**src/rtl/decoder_seq.sv**
```systemverilog
// decoder_seq: registered one-hot decoder / sequencer over a W-bit index that wraps at LAST.
// Optional build macro DECODER_SEQ_DOWN_EN adds a dir input that makes step count down.
module decoder_seq #(
   parameter int W    = 3,
   parameter int LAST = 2**W-1
) (
   input  logic            clk,
   input  logic            rst_n,
   input  logic            en,
   input  logic            load,
   input  logic [W-1:0]    i,
   input  logic            step,
`ifdef DECODER_SEQ_DOWN_EN
   input  logic            dir,
`endif
   output logic [2**W-1:0] d,
   output logic [W-1:0]    idx,
   output logic            wrap
);
   localparam int N = 2**W;
   localparam logic [W-1:0] last_c = LAST[W-1:0];
   localparam logic [N-1:0] one_c  = {{(N-1){1'b0}}, 1'b1};
   logic [W-1:0] idx_d, idx_q;
   logic [N-1:0] d_d, d_q;
   logic         wrap_d, wrap_q;
   // next index and wrap: load beats step, step wraps to 0 past LAST (or to LAST when counting down)
   always_comb begin
      idx_d  = idx_q;
      wrap_d = 1'b0;
      if (load) begin
         idx_d = i;
      end else if (step) begin
`ifdef DECODER_SEQ_DOWN_EN
         if (dir) begin
            wrap_d = (idx_q == '0) || (idx_q > last_c);
            idx_d  = wrap_d ? last_c : idx_q - 1'b1;
         end else begin
            wrap_d = idx_q >= last_c;
            idx_d  = wrap_d ? '0 : idx_q + 1'b1;
         end
`else
         wrap_d = idx_q >= last_c;
         idx_d  = wrap_d ? '0 : idx_q + 1'b1;
`endif
      end
      d_d = en ? (one_c << idx_d) : '0;
   end
   // state registers; decode is taken from the next index so d tracks idx with no extra stage
   always_ff @(posedge clk or negedge rst_n) begin
      if (!rst_n) begin
         idx_q  <= '0;
         d_q    <= '0;
         wrap_q <= 1'b0;
      end else begin
         idx_q  <= idx_d;
         d_q    <= d_d;
         wrap_q <= wrap_d;
      end
   end
   assign idx  = idx_q;
   assign d    = d_q;
   assign wrap = wrap_q;
endmodule

```
**config.mk**
```make
export PLATFORM = asap7
export DESIGN_NAME = decoder_seq
export DESIGN_NICKNAME = d
export VERILOG_FILES = /design/src/rtl/decoder_seq.sv
export SDC_FILE = /design/constraint.sdc
export NUM_CORES = 1
export LEC_CHECK = 0
export BUFFER_PORTS_ARGS = -buffer_cell BUFx4_ASAP7_75t_R
export CELL_PAD_IN_SITES_DETAIL_PLACEMENT = 0
export CELL_PAD_IN_SITES_GLOBAL_PLACEMENT = 1
export CORE_MARGIN = 2
export CORE_UTILIZATION = 42
export CORNER = TC
export DETAILED_ROUTE_END_ITERATION = 12
export PLACE_DENSITY = 0.85
export SYNTH_ARGS = -nofsm -noshare
export SYNTH_HDL_FRONTEND = slang
export SYNTH_SLANG_ARGS = --single-unit
```
**constraint.sdc**
```tcl
# times in ps, capacitances in fF
create_clock -name clk -period 558 [get_ports clk]
set_input_delay 55.8 -clock clk [delete_from_list [all_inputs] [get_ports clk]]
set_output_delay 55.8 -clock clk [all_outputs]
set_load 0.5 [all_outputs]
```
## Word-level counts from Yosys, hierarchy flattened

Cells that the tools add are included.

| word-level totals | value |
|---|---|
| logic and storage cells | 12 |
| bits of input ports | 8 |
| register bits | 12 |

| operators by class | value |
|---|---|
| add/subtract/negate cells | 1 |
| order comparisons | 1 |
| shift-type cells | 1 |
| multiplexer cells | 6 |

Operator list:

| kind | count |
|---|---|
| 2-to-1 mux 3 bit | 3 |
| 2-to-1 mux 8 bit | 1 |
| << shifter 1 x 3 -> 8 bit, first input constant | 1 |
| adder 3 x 1 -> 3 bit, second input constant | 1 |
| >= comparator 3 bit, second input constant | 1 |
| 2-to-1 mux 1 bit | 2 |

## Depth between registers and ports, before layout

| depth | value |
|---|---|
| word-level depth | 6 |
| gate-level depth with buffers | 5 |

## Worst setup path after synthesis

No wires, ideal clock.

| timing path | value |
|---|---|
| path kind | flip-flop to flip-flop |
| start | register idx_q[0], in the netlist idx[0] |
| end | register d_q[5], in the netlist d[5] |
| path buffers | 0 |
| cell stages (with the launch flop) | 5 |
| arrival | 206.5 ps |
| path slack | 331.8 ps |
| required time | 538.3 ps |
| cell sequence | DFFASRHQNx1 -> OR3x1 -> AO221x2 -> INVx5 -> AND3x2 |

| on the way | value |
|---|---|
| cells in the longest elaborated chain, start to end | 6 |
| elaborated cells between the ends (all ways) | 7 |

RTL lines:

| element | RTL line | text |
|---|---|---|
| start: declaration | 23 | `logic [W-1:0] idx_d, idx_q;` |
| start signal: assignment | 55 | `idx_q <= idx_d;` |
| adder 3 x 1 -> 3 bit / >= comparator 3 bit (equally long branches) | 43, 42 |  |
| 2-to-1 mux 3 bit (*) | 43 | `idx_d = wrap_d ? '0 : idx_q + 1'b1;` |
| 2-to-1 mux 3 bit (*) | 32 | `end else if (step) begin` |
| 2-to-1 mux 3 bit (*) | 30 | `if (load) begin` |
| net idx_d[2] | 23 |  |
| << shifter 1 x 3 -> 8 bit (*) | 46 | `d_d = en ? (one_c << idx_d) : '0;` |
| 2-to-1 mux 8 bit (*) | 46 |  |
| net d_d[5] | 24 | `logic [N-1:0] d_d, d_q;` |
| end signal: assignment | 52 | `d_q <= '0;` |
| end signal: assignment | 56 | `d_q <= d_d;` |
| end: declaration | 24 |  |

Mark *: on every way through the listed nets, which the timed path passes. The rest lies on a longest branch.

## Worst setup path after layout

Ends and elaborated chain as after synthesis.

==> results.py <==
metrics = {
    "clock_network": {
        "cts_hold_buf": 0,
        "cts_sinks": 12,
        "cts_tree": "done",
        "postCtsSetupBuffers": 0,
        "ctsLongestPathBuffers": 2,
        "h-tree-depth": 1,
        "clk_latency_ps": 40,
        "cts_buffers": 3,
        "root_buffer": "BUFx2",
        "cts_resized": 0,
        "clkTransAtPathRegs_ps": 22,
    },
    "synth": {
        "synth_cells": 57,
        "ys_types": 22,
        "synth_compound_area_share_pct": 13.7,
        "synthTopCellsByArea": "DFFASRHQNx1, INVx1, AND2x2",
        "avgSynthCellArea_um2": 0.151,
        "yosysTopAreaCellShare_pct": 52.8,
        "async_flop_share_pct": 100,
        "ys_seq_area_share_pct": 52.8,
        "syn-cell-area_um2": 8.62,
        "ys_warn_count": 1,
        "synth_flop_cell": "DFFASRHQNx1",
        "synthXorXnorAreaFrac_pct": 1.86,
        "synth_comb_area_leader": "simple AND/OR/NAND/NOR gates",
        "yosysTopAreaCell": "DFFASRHQNx1",
        "post-synth-top-count-cell": "INVx1",
        "synth_fa_ha_area_share_pct": 0,
        "ys_ff_latch": 12,
        "yosys-top-cells-count": "INVx1, DFFASRHQNx1, AND2x2",
        "synth-simple-area-share_pct": 20.1,
    },
    "floorplanning": {
        "row_count": 16,
        "design.portCount": 20,
        "die_w_um": 8.53,
        "die_h_um": 8.53,
        "fp.dieArea_um2": 72.7,
        "core_um2": 19.1,
        "start_util_pct": 45.0,
    },
    "power_and_ir_drop": {
        "powerDensity_nw_per_um2": 4370,
        "leakage_nw": 8.62,
        "ir_drop_mv": 1.44,
    },
    "drt": {
        "routed-via-count": 571,
        "routed_wirelength_um": 154,
        "wl_per_cell_um": 1.25,
        "drc": 0,
        "drt_pre_antenna_iters": 2,
        "routed_via_density": 4.64,
        "ant_nets": 0,
        "first_iter_violations": 19,
    },
    "place": {
        "dp_hpwl_um": 137,
        "io_buffer_count": 19,
        "globalplace.congestion": 0.495,
        "post-place-ws_ps": 323,
        "placedCellCount": 119,
    },
    "critical_path": {
        "end_kind": "flip-flop",
        "cpMaxStageDelayCell": "DFFASRHQNx1",
        "crit_path_start": "idx[0]$_DFF_PN0_",
        "reg2reg_from": "idx[0]$_DFF_PN0_",
        "crit_path_max_incr_delay_ps": 85,
        "cp_max_fo": 5,
        "r2r_cells": 4,
        "path_cells": "OR3x1 > AO221x2 > INVx5 > AND3x2",
        "start_kind": "flip-flop",
        "worstPathArrival_ps": 263,
        "cp.required_ps": 581,
        "worst-setup-path-type": "flip-flop to flip-flop",
    },
    "timing": {
        "worst_pin_slew_ps": 63.2,
        "finalHoldViolations": 0,
        "slew_headroom_pct": 80.2,
        "slew_viol_final": 0,
        "clock_skew_ps": 3.23,
        "fmax_ghz": 4.16,
        "tns_ps": 0,
        "rsz0062_at_grt": "false",
        "setup_slack_ps": 317,
        "finalCritPeriodShare_pct": 43.1,
        "layout_min_cycle_time_ps": 241,
        "setup_viol": 0,
    },
    "global_routing": {
        "gr-usage-all-layers_pct": 2.86,
        "grt_pass1_wl_um": 251,
        "grt_start_max_net_pins": 13,
        "grt-ovfl-total": 0,
        "grt_pass1_vias": 522,
    },
    "layout": {
        "layout.cells.non_filler": 123,
        "antenna_cells": 0,
        "drive_gt1_share_pct": 45.1,
        "synthToLayoutAreaGrowth_pct": 43.5,
        "fin_nets": 100,
        "fin_util_pct": 64.6,
    },
    "hold_path": {
        "worstHoldPathType": "input port to async pin",
    },
    "run": {
        "timing.max_cap.violations": 0,
    },
    "outcome": {
        "status": "finished clean",
    },
}
## cell families after synthesis
kind of cell / count (synthesis)
other: 1
buffers and inverters: 18
and+or+nand+nor: 16
AOI/OAI and AO/OA: 9
xor gates and xnor gates: 1
DFF: 12
## state kept, by name, summed over array words and instances, names as in the netlist
register	cells
d	8
idx	3
wrap	1
## layer usage
metal	track usage, %	vias up	wire [µm]
M1	-	232	-
M6	0	0	0
M2	5.26	305	53
M5	2.12	0	13
M3	5.38	23	69
M7	0	-	0
M4	1.40	11	18
## critical path: cells and delay by family, from the launching register on
family                 cells  cell delay, ps
buffers and inverters      1              13
AOI/OAI and AO/OA          1              50
and+or+nand+nor            2              73
DFF                        1              85
## layout make-up
cell class              count  area [µm²]
clock buffers               4       0.394
repair buffers             19        1.94
fillers                   120        6.77
well taps                  32       0.933
inverters                  18       0.948
flip-flops and latches     12        4.55
tie cells                  12       0.525
multi-input cells          26        3.08
## worst paths after layout
check | end | slack [ps]
min in group clk | d[1]$_DFF_PN0_ | 40
setup / recovery | d[5]$_DFF_PN0_ | 317
setup reg to reg | d[5]$_DFF_PN0_ | 317
hold reg to reg | wrap$_DFF_PN0_ | 84
max in group asynchronous | d[0]$_DFF_PN0_ | 530
hold / removal | d[6]$_DFF_PN0_ | 13
## stage by stage
stage	total power [W]	hold WS, ps	area, µm²
after floorplan	0.0000291	34.6	9.10
after global placement	0.0000352	60.0	12.0
after detailed placement	0.0000353	60.5	12.0
after CTS	0.0000545	12.5	12.4
after global routing	0.0000563	10.3	12.4
final	0.0000540	12.7	12.4
## cell usage in the layout, fill, tap and decap left out, drive strengths merged, types with 2 or more instances in the layout
cell type	count
AO32	2
INV	18
AND3	4
AND2	5
BUF	23
AO21	2
NOR2	3
DFFASRHQN	12
NAND2	2
OA21	2
TIEHI	12
## report_power, final
part           internal, W  switching (W)
Sequential       0.0000188     0.00000150
Combinational   0.00000760     0.00000676
Clock            0.0000115     0.00000793
No activity file was read; power rests on OpenSTA's default activity.
